### config.mk
export PLATFORM = ihp-sg13g2
export DESIGN_NAME = lane_byte_serializer
export DESIGN_NICKNAME = d
export VERILOG_FILES = /design/src/rtl/pcie_phy_pkg.sv /design/src/rtl/skp_scheduler.sv /design/src/rtl/lane_byte_serializer.sv
export SDC_FILE = /design/constraint.sdc
export NUM_CORES = 1
export LEC_CHECK = 0
export BUFFER_PORTS_ARGS = -buffer_cell sg13g2_buf_4
export CAP_MARGIN = 15
export CORE_ASPECT_RATIO = 1.5
export CORE_MARGIN = 24
export CORE_UTILIZATION = 52
export DETAILED_ROUTE_END_ITERATION = 10
export PLACE_DENSITY = 0.89
export SLEW_MARGIN = 5
export SYNTH_ARGS = -nofsm -noshare
export SYNTH_HDL_FRONTEND = slang
export SYNTH_HIERARCHICAL = 1
export SYNTH_SLANG_ARGS = --single-unit
### constraint.sdc
create_clock -name clk_4f -period 1.2 [get_ports clk_4f]
set_input_delay 0.24 -clock clk_4f [delete_from_list [all_inputs] [get_ports clk_4f]]
set_output_delay 0.24 -clock clk_4f [all_outputs]
set_load 0.01 [all_outputs]
### src/rtl/pcie_phy_pkg.sv
// Shared PHY lane constants: ordered-set K symbols and slot types.
// Imported by the per-lane byte serializer.
package pcie_phy_pkg;

   localparam logic [7:0] COM_SYM_C = 8'hBC;
   localparam logic [7:0] IDL_SYM_C = 8'h7C;
   localparam logic [7:0] SKP_SYM_C = 8'h1C;

   typedef enum logic [1:0] {
      SLOT_DATA,
      SLOT_IDLE,
      SLOT_SKP
   } slot_t;

   typedef enum logic {
      ST_START,
      ST_SLOT
   } state_t;

endpackage

### src/rtl/skp_scheduler.sv
// Counts 4-byte slots and flags when the next slot must be a SKP set.
// Ports: clk, reset (sync, high), boundary (slot start), skp_due.
module skp_scheduler #(
   parameter int unsigned SKP_INTERVAL = 8
) (
   input  logic clk,
   input  logic reset,
   input  logic boundary,
   output logic skp_due
);

   logic [7:0] slot_cnt_q;
   logic [7:0] slot_cnt_d;

   assign skp_due = (slot_cnt_q == 8'(SKP_INTERVAL - 1));

   always_comb begin
      slot_cnt_d = slot_cnt_q;
      if (boundary) begin
         slot_cnt_d = skp_due ? 8'd0 : slot_cnt_q + 8'd1;
      end
   end

   always_ff @(posedge clk) begin
      if (reset) begin
         slot_cnt_q <= 8'd0;
      end else begin
         slot_cnt_q <= slot_cnt_d;
      end
   end

endmodule

### src/rtl/lane_byte_serializer.sv
// Per-lane serializer: 32-bit word -> 4 bytes, idle/SKP fill, K flag.
// Ports: clk_4f, reset, lane_in/valid_in/ready_out, data_out/k_out/valid_out.
module lane_byte_serializer
   import pcie_phy_pkg::*;
#(
   parameter int unsigned SKP_INTERVAL = 8,
   parameter logic [7:0]  COM_SYM      = COM_SYM_C,
   parameter logic [7:0]  IDL_SYM      = IDL_SYM_C,
   parameter logic [7:0]  SKP_SYM      = SKP_SYM_C
) (
   input  logic        clk_4f,
   input  logic        reset,
   input  logic [31:0] lane_in,
   input  logic        valid_in,
   output logic        ready_out,
   output logic [7:0]  data_out,
   output logic        k_out,
   output logic        valid_out
);

   state_t      state_q, state_d;
   slot_t       slot_q, slot_d;
   logic [1:0]  byte_cnt_q, byte_cnt_d;
   logic [31:0] hold_q, hold_d;
   logic        hold_full_q, hold_full_d;
   logic [31:0] shift_q, shift_d;
   logic [7:0]  data_q, data_d;
   logic        k_q, k_d;
   logic        valid_q, valid_d;

   logic accept;
   logic boundary;
   logic skp_due;

   assign ready_out = ~reset & ~hold_full_q;
   assign accept    = valid_in & ready_out;
   assign boundary  = ~reset &
                      ((state_q == ST_START) | (byte_cnt_q == 2'd3));

   assign data_out  = data_q;
   assign k_out     = k_q;
   assign valid_out = valid_q;

   skp_scheduler #(
      .SKP_INTERVAL (SKP_INTERVAL)
   ) u_skp (
      .clk      (clk_4f),
      .reset    (reset),
      .boundary (boundary),
      .skp_due  (skp_due)
   );

   always_comb begin
      state_d     = state_q;
      slot_d      = slot_q;
      byte_cnt_d  = byte_cnt_q;
      hold_d      = hold_q;
      hold_full_d = hold_full_q;
      shift_d     = shift_q;
      data_d      = data_q;
      k_d         = k_q;
      valid_d     = valid_q;

      // Accept needs an empty hold; a load needs a full one,
      // so the two never collide on the same edge.
      if (accept) begin
         hold_d      = lane_in;
         hold_full_d = 1'b1;
      end

      if (boundary) begin
         state_d    = ST_SLOT;
         byte_cnt_d = 2'd0;
         valid_d    = 1'b1;
         unique case (1'b1)
            skp_due: begin
               slot_d = SLOT_SKP;
               data_d = COM_SYM;
               k_d    = 1'b1;
            end
            (~skp_due & hold_full_q): begin
               slot_d      = SLOT_DATA;
               shift_d     = {8'h00, hold_q[31:8]};
               hold_full_d = 1'b0;
               data_d      = hold_q[7:0];
               k_d         = 1'b0;
            end
            default: begin
               slot_d = SLOT_IDLE;
               data_d = COM_SYM;
               k_d    = 1'b1;
            end
         endcase
      end else if (state_q == ST_SLOT) begin
         byte_cnt_d = byte_cnt_q + 2'd1;
         unique case (slot_q)
            SLOT_DATA: begin
               data_d  = shift_q[7:0];
               shift_d = shift_q >> 8;
            end
            SLOT_SKP: data_d = SKP_SYM;
            default:  data_d = IDL_SYM;
         endcase
      end
   end

   always_ff @(posedge clk_4f) begin
      if (reset) begin
         state_q     <= ST_START;
         slot_q      <= SLOT_IDLE;
         byte_cnt_q  <= 2'd0;
         hold_q      <= 32'h0;
         hold_full_q <= 1'b0;
         shift_q     <= 32'h0;
         data_q      <= 8'h00;
         k_q         <= 1'b0;
         valid_q     <= 1'b0;
      end else begin
         state_q     <= state_d;
         slot_q      <= slot_d;
         byte_cnt_q  <= byte_cnt_d;
         hold_q      <= hold_d;
         hold_full_q <= hold_full_d;
         shift_q     <= shift_d;
         data_q      <= data_d;
         k_q         <= k_d;
         valid_q     <= valid_d;
      end
   end

endmodule

### ihp-sg13g2_excerpts/config.mk
# Some lines of ihp-sg13g2/config.mk
# The design's config.mk overrides what is set with ?=.
export DONT_USE_CELLS += \
sg13g2_lgcp_1 \
sg13g2_sighold \
sg13g2_slgcp_1 \
sg13g2_dfrbp_2
export IO_PLACER_V ?= Metal2
export IO_PLACER_H ?= Metal3
export CORE_MARGIN ?= 17.5
export PLACE_DENSITY ?= 0.65
export MIN_ROUTING_LAYER    ?= Metal2
export MAX_ROUTING_LAYER    ?= Metal5
### ihp-sg13g2_excerpts/tech.lef
# Some lines of ihp-sg13g2/lef/sg13g2_tech.lef
LAYER Metal2
  TYPE ROUTING ;
  DIRECTION VERTICAL ;
  PITCH 0.48 ;
  WIDTH 0.20 ;
END Metal2
LAYER Metal3
  TYPE ROUTING ;
  DIRECTION HORIZONTAL ;
  PITCH 0.42 ;
  WIDTH 0.20 ;
END Metal3
LAYER Metal4
  TYPE ROUTING ;
  DIRECTION VERTICAL ;
  PITCH 0.48 ;
  WIDTH 0.20 ;
END Metal4
LAYER Metal5
  TYPE ROUTING ;
  DIRECTION HORIZONTAL ;
  PITCH 0.42 ;
  WIDTH 0.20 ;
END Metal5
# Some lines of ihp-sg13g2/lef/sg13g2_stdcell.lef
SITE CoreSite
  CLASS CORE ;
  SIZE 0.48 BY 3.78 ;
END CoreSite
### ihp-sg13g2_excerpts/setRC.tcl
# Some lines of ihp-sg13g2/setRC.tcl
# Resistance in kohm and capacitance in pF, per um of wire. Final timing uses extracted values instead.
set_layer_rc -layer Metal2 -resistance 2.53519E-03 -capacitance 1.69121E-04
set_layer_rc -layer Metal3 -resistance 1.54329E-03 -capacitance 1.82832E-04
set_layer_rc -layer Metal4 -resistance 6.31424E-04 -capacitance 1.66454E-04
set_layer_rc -layer Metal5 -resistance 6.84051E-04 -capacitance 8.57431E-05
set_wire_rc -signal -resistance 2.07259E-03 -capacitance 1.73072E-04
set_wire_rc -clock -resistance 2.48603E-03 -capacitance 1.44812E-04
### ihp-sg13g2_excerpts/cells.lib
/* Parts of the Liberty data used for synthesis and timing (excerpt, values as in the source).
   Cells: for some kinds of gate, the type with the most instances after synthesis of the first run.
   Some cells of the worst setup path after layout of the first run are included. Some of that
   path's arcs have their delay table, with only the index points near the path's slews and loads.
   Of an arc's conditions, only those that set its delay on the path are kept. Other cells,
   attributes and tables are omitted. */
/* ihp-sg13g2/lib/sg13g2_stdcell_typ_1p20V_25C.lib */
library (sg13g2_stdcell_typ_1p20V_25C) {
  delay_model : table_lookup;
  capacitive_load_unit (1,pf);
  leakage_power_unit : "1pW";
  time_unit : "1ns";
  voltage_unit : "1V";
  input_threshold_pct_fall : 50;
  input_threshold_pct_rise : 50;
  nom_temperature : 25;
  nom_voltage : 1.2;
  output_threshold_pct_fall : 50;
  output_threshold_pct_rise : 50;
  slew_lower_threshold_pct_fall : 20;
  slew_lower_threshold_pct_rise : 20;
  slew_upper_threshold_pct_fall : 80;
  slew_upper_threshold_pct_rise : 80;
  operating_conditions (sg13g2_stdcell_typ_1p20V_25C) {
    process : 1;
    temperature : 25;
    voltage : 1.2;
  }
  lu_table_template (TIMING_DELAY_7x7ds1) {
    variable_1 : input_net_transition;
    variable_2 : total_output_net_capacitance;
  }
  cell (sg13g2_a21o_2) {
    area : 14.5152;
    pin (X) {
      direction : "output";
      function : "((A1*A2)+B1)";
      max_capacitance : 0.6;
      timing () {
        related_pin : "A1";
        timing_sense : positive_unate;
        timing_type : combinational;
        when : "!B1";
        cell_fall (TIMING_DELAY_7x7ds1) {
          index_1 ("0.0186, 0.0966");
          index_2 ("0.001, 0.0468");
          values ( \
            "0.116168, 0.192407", \
            "0.146876, 0.22352" \
          );
        }
      }
    }
    pin (A1) {
      direction : "input";
      capacitance : 0.00289873;
    }
    pin (A2) {
      direction : "input";
      capacitance : 0.00289238;
    }
    pin (B1) {
      direction : "input";
      capacitance : 0.00274853;
    }
  }
  cell (sg13g2_buf_8) {
    area : 23.5872;
    pin (X) {
      direction : "output";
      function : "A";
      max_capacitance : 2.4;
      timing () {
        related_pin : "A";
        timing_sense : positive_unate;
        timing_type : combinational;
        cell_fall (TIMING_DELAY_7x7ds1) {
          index_1 ("0.0186, 0.0966, 0.174");
          index_2 ("0.001, 0.1872");
          values ( \
            "0.0630408, 0.128584", \
            "0.100198, 0.166951", \
            "0.124937, 0.193854" \
          );
        }
      }
    }
    pin (A) {
      direction : "input";
      capacitance : 0.00856578;
    }
  }
  cell (sg13g2_dfrbpq_1) {
    area : 48.9888;
    cell_leakage_power : 510.516;
    pin (Q) {
      direction : "output";
      function : "IQ";
      max_capacitance : 0.3;
    }
    pin (CLK) {
      direction : "input";
      capacitance : 0.00276968;
    }
    pin (D) {
      direction : "input";
      capacitance : 0.00141962;
    }
    pin (RESET_B) {
      direction : "input";
      capacitance : 0.00508666;
    }
    ff (IQ,IQN) {
      clear : "RESET_B'";
      clocked_on : "CLK";
      next_state : "D";
    }
  }
  cell (sg13g2_nand2_1) {
    area : 7.2576;
    cell_leakage_power : 81.2456;
    pin (Y) {
      direction : "output";
      function : "!(A*B)";
      max_capacitance : 0.3;
    }
    pin (A) {
      direction : "input";
      capacitance : 0.00288593;
    }
    pin (B) {
      direction : "input";
      capacitance : 0.00297812;
    }
  }
  cell (sg13g2_nor2b_2) {
    area : 12.7008;
    pin (Y) {
      direction : "output";
      function : "!(A+!B_N)";
      max_capacitance : 0.6;
      timing () {
        related_pin : "A";
        timing_sense : negative_unate;
        timing_type : combinational;
        cell_fall (TIMING_DELAY_7x7ds1) {
          index_1 ("0.0186, 0.0966, 0.174");
          index_2 ("0.001, 0.0468");
          values ( \
            "0.0200522, 0.0762119", \
            "0.0392955, 0.122412", \
            "0.0494213, 0.157155" \
          );
        }
      }
    }
    pin (A) {
      direction : "input";
      capacitance : 0.00567165;
    }
    pin (B_N) {
      direction : "input";
      capacitance : 0.00268047;
    }
  }
  cell (sg13g2_o21ai_1) {
    area : 9.072;
    cell_leakage_power : 126.64;
    pin (Y) {
      direction : "output";
      function : "!((A1+A2)*B1)";
      max_capacitance : 0.3;
      timing () {
        related_pin : "A2";
        timing_sense : negative_unate;
        timing_type : combinational;
        cell_rise (TIMING_DELAY_7x7ds1) {
          index_1 ("0.0186, 0.0966, 0.174");
          index_2 ("0.001, 0.0234");
          values ( \
            "0.0584838, 0.216364", \
            "0.0878974, 0.251992", \
            "0.108542, 0.286795" \
          );
        }
      }
    }
    pin (A1) {
      direction : "input";
      capacitance : 0.00337155;
    }
    pin (A2) {
      direction : "input";
      capacitance : 0.0033406;
    }
    pin (B1) {
      direction : "input";
      capacitance : 0.00320963;
    }
  }
}
**Word-level counts from Yosys, hierarchy flattened**

Cells that the tools add are included.
Widths: inputs -> output; s select.

- Register bits after elaboration: 87
- Output and inout port bits: 11
- Logic and storage cells: 43
- Input port bits: 35

- Add/sub/neg operators: 2
- Mux-type cells: 14
- Eq/ne operators: 4
- Reduce and logical (&&, ||, !) cells: 5
- Bitwise logic cells: 9

Operators by type and width:

| operator | number |
|---|---|
| $mux 32 | 4 |
| $mux 8 | 4 |
| $pmux 8 s2 | 1 |
| $add 8x1->8 const B | 1 |
| $eq 8x3->1 const B | 1 |
| $and 1x1->1 | 4 |
| $eq 2x2->1 const B | 2 |
| $mux 1 | 4 |
| $not 1->1 | 4 |
| $pmux 2 s2 | 1 |
| $reduce_bool 2->1 | 2 |
| $reduce_and 3->1 | 1 |
| $add 2x1->2 const B | 1 |
| $logic_not 2->1 | 1 |
| $ne 2x1->1 const B | 1 |
| $reduce_or 2->1 | 1 |
| $or 1x1->1 | 1 |

**Longest topological paths before layout**

Gate-level depths: netlist of the first run.

- Word-level depth: 6
- Depth in mapped cells: 9
- Mapped depth without buffers: 6

**Modules after synthesis**

The synthesis of the first run kept the hierarchy.

By module, submodules not included:

| module | times used | cells each | area each (sq um) |
|---|---|---|---|
| lane_byte_serializer | 1 | 328 | 5,793.3 |
| skp_scheduler | 1 | 41 | 725.8 |

**Worst setup path before layout of the first run**

OpenSTA, ideal clock, no wires.

- Path kind: register to register
- Start point: register byte_cnt_q[0]
- End point: register u_skp.slot_cnt_q[7]
- Period minus slack after synthesis: 1.195 ns
- Arrival time: 1.073 ns
- Data required time: 1.078 ns
- Cell stages (with the launch flop): 10
- Setup slack: 0.005 ns
- Path through: dfrbpq_1 -> and2_1 -> o21ai_1 -> buf_8 -> inv_8 -> buf_2 -> nand4_1 -> buf_4 -> or3_1 -> a21oi_1

- Longest elaborated chain between the ends: 3

RTL lines:

| element | line | text |
|---|---|---|
| from (decl) | lane_byte_serializer.sv:23 | `logic [1:0] byte_cnt_q, byte_cnt_d;` |
| from (signal assigned) | lane_byte_serializer.sv:121 | `byte_cnt_q <= byte_cnt_d;` |
| $eq 2x2->1 | lane_byte_serializer.sv:38 | `((state_q == ST_START) \| (byte_cnt_q == 2'd3));` |
| $or 1x1->1 | lane_byte_serializer.sv:38 |  |
| $and 1x1->1 | lane_byte_serializer.sv:37 | `assign boundary = ~reset &` |
| named net boundary | lane_byte_serializer.sv:32 | `logic boundary;` |
| to (signal assigned) | skp_scheduler.sv:28 | `slot_cnt_q <= slot_cnt_d;` |
| to (decl) | skp_scheduler.sv:12 | `logic [7:0] slot_cnt_q;` |

The timed path passes the listed nets, and every way through them passes these cells.
A chain may end at the register's enable or synchronous reset.

**Worst setup path after layout of the first run**

- Start point: register u_skp.slot_cnt_q[4]
- End point: register shift_q[12]

- Longest elaborated chain between the ends: 5

RTL lines:

| element | line | text |
|---|---|---|
| $eq 8x3->1 | skp_scheduler.sv:15 | `assign skp_due = (slot_cnt_q == 8'(SKP_INTERVAL - 1));` |
| named net skp_due | lane_byte_serializer.sv:33 | `logic skp_due;` |
| $not 1->1 | lane_byte_serializer.sv:81 | `(~skp_due & hold_full_q): begin` |
| $and 1x1->1 | lane_byte_serializer.sv:81 |  |
| $ne 2x1->1 (no source line) | - |  |
| $reduce_and 3->1 (no source line) | - |  |
| to (signal assigned) | lane_byte_serializer.sv:124 | `shift_q <= shift_d;` |
| to (decl) | lane_byte_serializer.sv:26 | `logic [31:0] shift_q, shift_d;` |

The timed path passes the listed nets, and every way through them passes these cells.

**The excerpt's cells in the synthesized netlist of the first run**

Cells by type:

| cell | number | total area (sq um) |
|---|---|---|
| nand2_1 | 82 | 595.1 |
| dfrbpq_1 | 79 | 3,870.1 |
| o21ai_1 | 49 | 444.5 |
| buf_8 | 3 | 70.8 |
| types not in the excerpt (28) | 156 | 1,538.5 |
| total | 369 | 6,519.0 |

**Cell delays on the worst setup path of the routed design of the first run**

Loads are pin plus wire capacitance. Wire resistance can move a delay away from a plain table lookup.

- Path kind: register to register
- Launch clock arrival: 0.3343 ns

Arc by arc:

| cell | timing arc | transitions | input wire delay (ns) | slew at the input (ns) | fanout | load (pF) | cell delay (ns) | arrival at the output (ns) |
|---|---|---|---|---|---|---|---|---|
| dfrbpq_2 | CLK->Q | rise->fall | 0.0000 | 0.0332 | 2 | 0.0117 | 0.1884 | 0.5227 |
| nor4_2 | A->Y | fall->rise | 0.0002 | 0.0314 | 2 | 0.0110 | 0.1753 | 0.6982 |
| and4_1 | C->X | rise->rise | 0.0002 | 0.1496 | 2 | 0.0165 | 0.2369 | 0.9352 |
| nor2b_2 | A->Y | rise->fall | 0.0004 | 0.0906 | 2 | 0.0107 | 0.0550 | 0.9906 |
| a21o_2 | A1->X | fall->fall | 0.0001 | 0.0362 | 4 | 0.0254 | 0.1635 | 1.1542 |
| buf_8 | A->X | fall->fall | 0.0004 | 0.0633 | 3 | 0.0190 | 0.0907 | 1.2454 |
| buf_8 | A->X | fall->fall | 0.0001 | 0.0240 | 1 | 0.0072 | 0.0678 | 1.3133 |
| o21ai_1 | A2->Y | fall->rise | 0.0001 | 0.0186 | 1 | 0.0085 | 0.1116 | 1.4250 |
| a21oi_1 | B1->Y | rise->fall | 0.0002 | 0.1170 | 1 | 0.0056 | 0.0641 | 1.4892 |

- Arrival time: 1.4893 ns
- Data required time: 1.4090 ns
- Setup slack: -0.0803 ns

==> impl_metrics.json, run 1 <==
{
  "routed_wl_mm": 13.1,
  "yosysSeqAreaShare_pct": 59.4,
  "dp_hpwl_mm": 9.72,
  "drtPass1Iterations": 4,
  "coreArea_mm2": 0.0121,
  "cp_common_cell": "buf_8",
  "synthTopCellsByArea": "dfrbpq_1 59%, nand2_1 9.1%, o21ai_1 6.8%",
  "cts_hold_buf": 0,
  "taps": 0,
  "h-tree-depth": 4,
  "root_buffer": "buf_4",
  "rsz0062_at_grt": "true",
  "hp-start": "lane_in[28]",
  "grt_pass1_wl_mm": 20.4,
  "ys.warnings.count": 4,
  "drtIter0Drc": 317,
  "whs_path_depth": 3,
  "die_w_um": 139,
  "maxSlewViolCount": 0,
  "arrival_ns": 1.49,
  "setup_tns_ns": -0.610,
  "max_slew_margin_pct": 90.8,
  "track_usage_pct": 7.16,
  "min_to": "hold_q[28]$_SDFFE_PP0P_",
  "grt_max_degree": 17,
  "finalHoldViolCount": 0,
  "grt_overflow": 0,
  "top_layer": "Metal4",
  "power_leakage_nw": 270,
  "clock-sinks": 79,
  "fin_nets": 602,
  "synth_cell_types": 32,
  "synth_ff_type": "dfrbpq_1",
  "crit_path_cell_trace": "nor4_2 > and4_1 > nor2b_2 > a21o_2 > buf_8 > buf_8 > o21ai_1 > a21oi_1",
  "synth_common_cells": "82 x nand2_1, 79 x dfrbpq_1, 49 x o21ai_1",
  "diodes": 0,
  "grt_pass1_vias": 3174,
  "metal4WireLength_mm": 1.01,
  "areaGrowthSynthToFinish_pct": 34.8,
  "critical-path-max-stage-delay_ns": 0.24,
  "num_rows": 35,
  "setup.worst_path.end_class": "flop",
  "timing.rr.start": "u_skp/slot_cnt_q[4]$_SDFFE_PP0P_",
  "rr_worst_depth": 8,
  "worst_slew_pin_slew_ns": 0.230,
  "status": "complete, but fails checks",
  "yosys_register_bits": 79,
  "max_freq_mhz": 781,
  "initial_core_util_pct": 54.0,
  "fp.dieArea_mm2": 0.0258,
  "whs_ns": 0.0638,
  "cts_max_path_buffers": 2,
  "skew_ns": 0.00722,
  "worst_slack_ns": -0.0803,
  "violations": "fanout limit, setup timing",
  "finalCriticalPeriod_ns": 1.28,
  "insertion_delay_ns": 0.33,
  "synth_top_area_share_pct": 59.4,
  "start_kind": "flop",
  "remaining_drc_errors": 0,
  "clk_pin_slew_worst_paths_ns": 0.03,
  "synth.avg_cell_area_um2": 17.7,
  "wire_per_inst_um": 23.1,
  "via_per_inst": 5.61,
  "vias": 3176,
  "drv_cap": 0,
  "worstPathMaxFanout": 4,
  "place.gp.congestion": 0.490,
  "io_buffers": 45,
  "synth_cells": 369,
  "setup_violations": 23,
  "metal2_length_mm": 7.61,
  "r2r_slack_ns": -0.08,
  "yosysMostFrequentCell": "nand2_1",
  "r2r_end": "shift_q[12]$_SDFFE_PP0P_",
  "critPathTopFamily": "simple AND/OR/NAND/NOR gates",
  "cts_buffers": 17,
  "cts_tree": "done",
  "crit_required_ns": 1.41,
  "antenna_left": 0,
  "wl_metal3_mm": 4.46,
  "powerDensity_mw_per_mm2": 667,
  "drive_above_1_share_pct": 22.4,
  "fin_crit_sh_pct": 107,
  "syn_area_mm2": 0.00652,
  "synth_top_cell_by_area": "dfrbpq_1",
  "hp-class": "input pin to flop",
  "critPathBufInv": 2,
  "die_h_um": 185,
  "drv_fanout": 1,
  "num_io_pins": 46,
  "critical_path_class": "flop to flop",
  "peakVddDrop_uv": 7330,
  "antenna_found_initial": 0,
  "crit_slowest_cell": "and4_1"
}
==> metal layers <==
layer | GRT usage (%) | vias up
Metal1 | - | 1636
Metal5 | 0 | -
Metal3 | 8.79 | 113
Metal2 | 20.7 | 1427
Metal4 | 0.832 | 0
==> worst reg2reg max path: stages (launching register included) <==
cell and delay (ns):
dfrbpq_2 0.19, nor4_2 0.18, and4_1 0.24, nor2b_2 0.06, a21o_2 0.16, buf_8 0.09, buf_8 0.07, o21ai_1 0.11
a21oi_1 0.06
==> cell type report <==
type                            count  area [um2]
Clock buffer                       17         392
Clock inverter                      1        5.44
Fill cell                         509        3280
Inverter                           12        79.8
Multi-Input combinational cell    252        2390
Sequential cell                    79        3870
Tie cell                           79         573
Timing Repair Buffer              126        1480
==> worst max path at each step <==
stage | from | to | slack (ns) | cells past startpoint
6_report | u_skp/slot_cnt_q[4]$_SDFFE_PP0P_ | shift_q[12]$_SDFFE_PP0P_ | -0.08 | 8
5_1_grt | u_skp/slot_cnt_q[4]$_SDFFE_PP0P_ | shift_q[5]$_SDFFE_PP0P_ | -0.16 | 8
4_1_cts | u_skp/slot_cnt_q[4]$_SDFFE_PP0P_ | shift_q[13]$_SDFFE_PP0P_ | -0.04 | 7
3_5_place_dp | u_skp/slot_cnt_q[5]$_SDFFE_PP0P_ | shift_q[13]$_SDFFE_PP0P_ | -0.13 | 7
3_3_place_gp | reset | shift_q[19]$_SDFFE_PP0P_ | -0.01 | 8
2_1_floorplan | byte_cnt_q[0]$_SDFFE_PP0P_ | u_skp/slot_cnt_q[7]$_SDFFE_PP0P_ | 0.005 | 9
==> report_power, final <==
group / switching [mW] / internal (mW) / total (mW)
Clock: 0.644 / 1.01 / 1.65
Sequential: 0.0532 / 3.73 / 3.78
Combinational: 0.232 / 0.206 / 0.438
==> cell usage in the layout (no fill, tap or decap), drive strengths merged, types with 2 or more instances in the layout <==
cell and instances:
nor2 14, xnor2 2, buf 143, nand3 10, dfrbpq 79, nor3 6, a221oi 7, tiehi 79
nand2 90, xor2 2, nand4 2, o21ai 49, a22oi 3, or3 5, a21o 6, inv 13
a21oi 46, and2 4
==> flip-flops by register name, summed over array words and instances (netlist names) <==
name	count
hold_q	32
shift_q	24
data_out	8
u_skp/slot_cnt_q	8
byte_cnt_q	2
slot_q	2
hold_full_q	1
k_out	1
valid_out	1
==> through the flow <==
step | std cells | util [%] | total power [mW] | area [um2] | setup slack, ns
finish | 566 | 72.8 | 5.87 | 8790 | -0.0803
global route | 566 | 72.8 | 6.05 | 8790 | -0.158
CTS | 559 | 71.1 | 5.86 | 8580 | -0.0403
detailed placement | 534 | 67.1 | 4.20 | 8090 | -0.128
global placement | 534 | 67.1 | 4.18 | 8090 | -0.0145
floorplan | 446 | - | 4.00 | 7080 | 0.00470
==> cells by family (layout without fill, tap and decap cells) <==
group	after synthesis	count (layout)	share of synthesized area [%]
buffers and inverters	36	156	5.01
and+or+nand+nor	137	137	17.2
DFF	79	79	59.4
xor gates and xnor gates	4	4	0.891
AOI/OAI and AO/OA	111	111	17.3
other	2	79	0.223
==> what timing repair did <==
action / CTS / global route
setup buffers: 7 / 9
resized for setup: 6 / 30
endpoints found under the setup margin: 27 / 41
pin swaps: 11 / 30
(Power assumes the default switching activity.)
==> run 2, diff against run 1 <==
ABC_AREA = 1   (was not set)
CELL_PAD_IN_SITES_DETAIL_PLACEMENT = 1   (was not set)
CELL_PAD_IN_SITES_GLOBAL_PLACEMENT = 2   (was not set)
CORE_UTILIZATION = 34   (was 52)
PLACE_DENSITY = 0.87   (was 0.89)
SKIP_CTS_REPAIR_TIMING = 1   (was not set)
==> impl_metrics.json, run 2 <==
{
  "status": "complete, but fails checks",
  "violations": "fanout limit",
  "hp-class": "input pin to flop",
  "synth_comb_area_leader": "simple AND/OR/NAND/NOR gates",
  "synthTopCellsByArea": "dfrbpq_1 56%, o21ai_1 8.1%, nand3_1 7.1%",
  "cts_max_path_buffers": 2,
  "synth_common_cells": "79 x dfrbpq_1, 67 x inv_1, 61 x o21ai_1",
  "place_ws_ns": -0.0642,
  "max_freq_mhz": 851,
  "num_rows": 45,
  "max_slew_margin_pct": 92.9,
  "synth_mux_area_share_pct": 0,
  "grt_pass1_wl_mm": 21.0,
  "yosysMostFrequentCell": "dfrbpq_1",
  "p_int_mw": 5.99,
  "crit_path_cell_trace": "nand3_1 > nor2_2 > nor2b_2 > nor2_2 > inv_2 > nor2_2 > inv_4 > nand2_2 > buf_8 > buf_8 > nand2_2 > nor2b_2",
  "synth_cells": 438,
  "comb_power_share_pct": 7.1,
  "syn_area_mm2": 0.00686,
  "synth.avg_cell_area_um2": 15.7,
  "crit_required_ns": 1.37,
  "worst_slew_pin_slew_ns": 0.179,
  "finalHoldViolCount": 0,
  "finalCriticalPeriod_ns": 1.17,
  "dp.cells": 593,
  "switching_power_mw": 1.15,
  "synth_ff_type": "dfrbpq_1",
  "place.gp.congestion": 0.496,
  "grt_pass1_vias": 3316,
  "h-tree-depth": 4,
  "skew_ns": 0.00555,
  "insertion_delay_ns": 0.29,
  "maxSlewViolCount": 0,
  "arrival_ns": 1.35,
  "synth_top_area_share_pct": 56.4,
  "die_h_um": 222,
  "vias": 3087,
  "critPathBufInv": 4,
  "metal4WireLength_um": 226,
  "pwr-share-clk_pct": 39.6,
  "drtPass1Iterations": 4,
  "root_buffer": "buf_8",
  "hp-start": "lane_in[18]",
  "peakVddDrop_uv": 9480,
  "critical_path_class": "flop to flop",
  "setup_violations": 0,
  "timing.rr.start": "u_skp/slot_cnt_q[0]$_SDFFE_PP0P_",
  "track_usage_pct": 5.16,
  "dp_hpwl_mm": 10.5,
  "clock-sinks": 79,
  "synth_xor_xnor_area_share_pct": 0,
  "fillers": 1386,
  "routed_wl_mm": 13.1,
  "fp.dieArea_mm2": 0.0364,
  "num_io_pins": 46,
  "drive_above_1_share_pct": 21.8,
  "die_w_um": 164,
  "crit_slowest_cell": "dfrbpq_1",
  "worstPathMaxFanout": 5,
  "taps": 0,
  "whs_path_depth": 3,
  "cts_buffers": 17,
  "diodes": 0,
  "final_cell_mix": "79 x dfrbpq_1, 79 x tiehi, 66 x inv_1",
  "remaining_drc_errors": 0,
  "drv_fanout": 1,
  "synth_top_cell_by_area": "dfrbpq_1",
  "powerDensity_mw_per_mm2": 765,
  "worst_slack_ns": 0.0251,
  "ys.warnings.count": 4,
  "antenna_found_initial": 0,
  "synthSimpleGateAreaFrac_pct": 24.3,
  "pwr-share-seq_pct": 53.3,
  "grt_max_degree": 17,
  "drv_cap": 0,
  "start_kind": "flop",
  "rr_worst_depth": 12,
  "areaGrowthSynthToFinish_pct": 36.0,
  "clk_pin_slew_worst_paths_ns": 0.03,
  "metal2_length_mm": 7.98,
  "grt_overflow": 0,
  "drtIter0Drc": 145,
  "rsz0062_at_grt": "true",
  "synth-compound-area-share_pct": 10.2,
  "r2r_slack_ns": 0.03,
  "critPathTopFamily": "simple AND/OR/NAND/NOR gates",
  "fin_nets": 652,
  "synth_cell_types": 23,
  "instances_no_fill": 616,
  "yosysSeqAreaShare_pct": 56.4,
  "min_to": "hold_q[18]$_SDFFE_PP0P_",
  "p_sw_share_pct": 16.1,
  "wire_per_inst_um": 21.2,
  "wl_metal3_mm": 4.88,
  "coreArea_mm2": 0.0197,
  "cp_common_cell": "nor2_2",
  "fin_crit_sh_pct": 97.9,
  "io_buffers": 45,
  "cts_tree": "done",
  "initial_core_util_pct": 34.9,
  "yosys_register_bits": 79,
  "critical-path-max-stage-delay_ns": 0.18,
  "top_register": "hold_q",
  "via_per_inst": 5.01,
  "r2r_end": "shift_q[5]$_SDFFE_PP0P_",
  "largest_reg_flops": 32,
  "setup.worst_path.end_class": "flop",
  "top_regs": "hold_q: 32 flops, shift_q: 24 flops",
  "power_leakage_nw": 644,
  "antenna_left": 0
}
[run 2: cell count changes after synthesis, moves of 7 or more]
cell / change
nor2b_1: +8
a21oi_1: -24
nor2b_2: +11
nand3_1: +44
nor2_1: +10
nand2_1: -25
a21oi_2: -9
o21ai_1: +12
buf_2: -7
nand2_2: +11
inv_1: +57
[run 2: worst min-delay path, delay by kind of cell]
family | cells | cell delay (ns)
buf+inv | 2 | 0.09
compound gates | 1 | 0.05
[run 2: cells by family after synthesis]
kind of cell / after synthesis
AO/OA/AOI/OAI: 76
flip-flops: 79
AND/OR/NAND/NOR: 190
other: 2
buffers and inverters: 91
[run 2: through the flow]
step | setup TNS [ns] | instance area [um2] | power (mW) | util [%] | hold WS [ns]
3_3_place_gp | 0 | 8320 | 4.28 | 42.3 | 0.276
4_1_cts | -1.48 | 9080 | 7.16 | 46.1 | 0.102
5_1_grt | -1.52 | 9330 | 7.38 | 47.4 | 0.0907
6_report | 0 | 9330 | 7.14 | 47.4 | 0.118
2_1_floorplan | 0 | 7430 | 4.09 | - | 0.260
3_5_place_dp | -0.831 | 8320 | 4.29 | 42.3 | 0.280
[run 2: area by class of cell]
cell class,instances,area [um2],area share (%)
Inverter,67,372,3.99
Sequential cell,79,3870,41.5
Multi-Input combinational cell,266,2420,25.9
Tie cell,79,573,6.14
Clock inverter,1,5.44,0.0583
Clock buffer,17,749,8.03
Timing Repair Buffer,107,1340,14.4
[run 2: power groups by stage]
stage	Clock [mW]	Combinational (mW)	Sequential, mW
after floorplan	0	0.276	3.82
after global placement	0	0.444	3.83
after detailed placement	0	0.460	3.83
after CTS	2.89	0.462	3.81
after global routing	2.99	0.569	3.81
final	2.83	0.504	3.80
[run 2: how the worst max path moves through the flow]
| stage | cells after the start | startpoint | endpoint |
|---|---|---|---|
| floorplan | 11 | u_skp/slot_cnt_q[0]$_SDFFE_PP0P_ | shift_q[7]$_SDFFE_PP0P_ |
| global placement | 11 | u_skp/slot_cnt_q[2]$_SDFFE_PP0P_ | shift_q[4]$_SDFFE_PP0P_ |
| detailed placement | 11 | u_skp/slot_cnt_q[2]$_SDFFE_PP0P_ | shift_q[4]$_SDFFE_PP0P_ |
| CTS | 11 | u_skp/slot_cnt_q[2]$_SDFFE_PP0P_ | shift_q[4]$_SDFFE_PP0P_ |
| global route | 12 | u_skp/slot_cnt_q[0]$_SDFFE_PP0P_ | shift_q[15]$_SDFFE_PP0P_ |
| finish | 12 | u_skp/slot_cnt_q[0]$_SDFFE_PP0P_ | shift_q[5]$_SDFFE_PP0P_ |
[run 2: metal layers]
layer   up-vias  GRT usage, %  part of all wire [%]
Metal1     1741             -                     -
Metal2     1316          14.3                    61
Metal3       30          7.15                    37
Metal4        0             0                   1.7
Metal5        -             0                     0
==> run 3, diff against run 2 <==
CORE_UTILIZATION = 30   (was 34)
PLACE_DENSITY = 0.8   (was 0.87)
==> impl_metrics.json, run 3 (same netlist as run 2, synthesis figures left out) <==
{
  "h-tree-depth": 4,
  "place_ws_ns": -0.0712,
  "finalHoldViolCount": 0,
  "insertion_delay_ns": 0.29,
  "antenna_found_initial": 0,
  "num_io_pins": 46,
  "die_h_um": 233,
  "coreArea_mm2": 0.0224,
  "maxSlewViolCount": 0,
  "max_freq_mhz": 858,
  "peakVddDrop_uv": 15200,
  "wire_per_inst_um": 21.4,
  "drtPass1Iterations": 4,
  "hp-start": "lane_in[0]",
  "diodes": 0,
  "arrival_ns": 1.33,
  "whs_ns": 0.113,
  "worst_slew_pin_slew_ns": 0.183,
  "place.gp.congestion": 0.488,
  "critical_path_class": "flop to flop",
  "metal4WireLength_um": 117,
  "power_leakage_nw": 818,
  "die_w_um": 171,
  "timing.rr.start": "u_skp/slot_cnt_q[0]$_SDFFE_PP0P_",
  "finalCriticalPeriod_ns": 1.16,
  "routed_wl_mm": 13.2,
  "status": "complete, but fails checks",
  "final_common_cell": "tiehi",
  "cts_buffers": 17,
  "grt_pass1_wl_mm": 20.8,
  "drv_fanout": 1,
  "violations": "fanout limit",
  "setup_violations": 0,
  "vias": 3020,
  "root_buffer": "buf_8",
  "fp.dieArea_mm2": 0.0400,
  "grt_max_degree": 17,
  "initial_core_util_pct": 30.7,
  "track_usage_pct": 4.59,
  "drive_above_1_share_pct": 23.1,
  "grt_overflow": 0,
  "clock-sinks": 79,
  "start_kind": "flop",
  "crit_required_ns": 1.37,
  "taps": 0,
  "top_register": "hold_q",
  "metal2_length_mm": 7.94,
  "dp_hpwl_mm": 10.4,
  "cts_tree": "done",
  "skew_ns": 0.00537,
  "drv_cap": 0,
  "powerDensity_mw_per_mm2": 762,
  "wl_metal3_mm": 5.12,
  "io_buffers": 45,
  "grt_pass1_vias": 3357,
  "remaining_drc_errors": 0,
  "whs_path_depth": 3,
  "fin_nets": 651,
  "r2r_slack_ns": 0.04,
  "setup.worst_path.end_class": "flop",
  "setup_tns_ns": 0,
  "areaGrowthSynthToFinish_pct": 36.3,
  "max_slew_margin_pct": 92.7,
  "min_to": "hold_q[0]$_SDFFE_PP0P_",
  "via_per_inst": 4.91,
  "r2r_end": "shift_q[9]$_SDFFE_PP0P_",
  "worst_slack_ns": 0.0350,
  "final_cell_mix": "79 x tiehi, 78 x dfrbpq_1, 65 x inv_1",
  "fillers": 1586,
  "largest_reg_flops": 32,
  "cts_max_path_buffers": 2,
  "drtIter0Drc": 95,
  "hp-class": "input pin to flop",
  "fin_crit_sh_pct": 97.1,
  "antenna_left": 0,
  "top_regs": "hold_q: 32 flops, shift_q: 24 flops",
  "clk_pin_slew_worst_paths_ns": 0.03,
  "rr_worst_depth": 12,
  "num_rows": 48,
  "worstPathMaxFanout": 4,
  "rsz0062_at_grt": "true"
}
[run 3: cell types whose count changed in the layout (fill, tap and decap cells not counted), moves of 2 or more]
cell / previous run / this run
a21oi_1: 11 / 8
a21oi_2: 2 / 5
nor2_1: 18 / 15
nor2_2: 8 / 11
buf_1: 40 / 38
nand2_1: 52 / 54
nand2_2: 24 / 22
[run 3: final cells by class]
type	instances	area, um2	share of cell area [%]
timing repair buffer	106	1340	14.3
clock inverter	1	5.44	0.0582
inverter	67	374	4.00
tie	79	573	6.13
sequential	79	3870	41.4
multi-input combinational	266	2440	26.1
clock buffer	17	749	8.01
[run 3: layer usage]
layer | track usage (%) | part of all wire, %
Metal5 | 0 | 0
Metal4 | 0 | 0.89
Metal2 | 12.2 | 60
Metal3 | 6.72 | 39
[run 3: power by group]
group / switching (mW) / internal (mW)
logic: 0.260 / 0.245
registers: 0.0523 / 3.75
clock network: 0.827 / 1.99
[run 3: per-stage QoR]
step | std cells | utilization [%] | instance area (um2) | total power [mW]
after floorplan | 515 | - | 7430 | 4.09
after global placement | 587 | 37.0 | 8280 | 4.27
after detailed placement | 587 | 37.0 | 8280 | 4.29
after CTS | 605 | 40.3 | 9030 | 7.14
after global routing | 615 | 41.8 | 9360 | 7.36
final | 615 | 41.8 | 9360 | 7.13
[run 3: critical path, cell delays in order, from the launching register on]
cell and delay (ns):
dfrbpq_1 0.18, nand3_1 0.13, nor2_2 0.07, nor2b_2 0.13, nor2_2 0.04, inv_2 0.03, nor2_2 0.04, inv_4 0.04
nand2_2 0.08, buf_8 0.10, buf_8 0.08, nand2_2 0.03, nor2b_2 0.09
[run 3: worst max-delay path by stage]
stage                                           startpoint                       end  slack [ns]  cells past startpoint
after detailed placement  u_skp/slot_cnt_q[1]$_SDFFE_PP0P_   shift_q[9]$_SDFFE_PP0P_       -0.07                     11
final                     u_skp/slot_cnt_q[0]$_SDFFE_PP0P_   shift_q[9]$_SDFFE_PP0P_        0.04                     12
after global routing      u_skp/slot_cnt_q[2]$_SDFFE_PP0P_  shift_q[11]$_SDFFE_PP0P_       -0.06                     12
after global placement              valid_out$_SDFFE_PP0P_  shift_q[15]$_SDFFE_PP0P_       -0.02                      7
after CTS                 u_skp/slot_cnt_q[1]$_SDFFE_PP0P_   shift_q[9]$_SDFFE_PP0P_       -0.13                     11
after floorplan           u_skp/slot_cnt_q[0]$_SDFFE_PP0P_   shift_q[7]$_SDFFE_PP0P_        0.02                     11
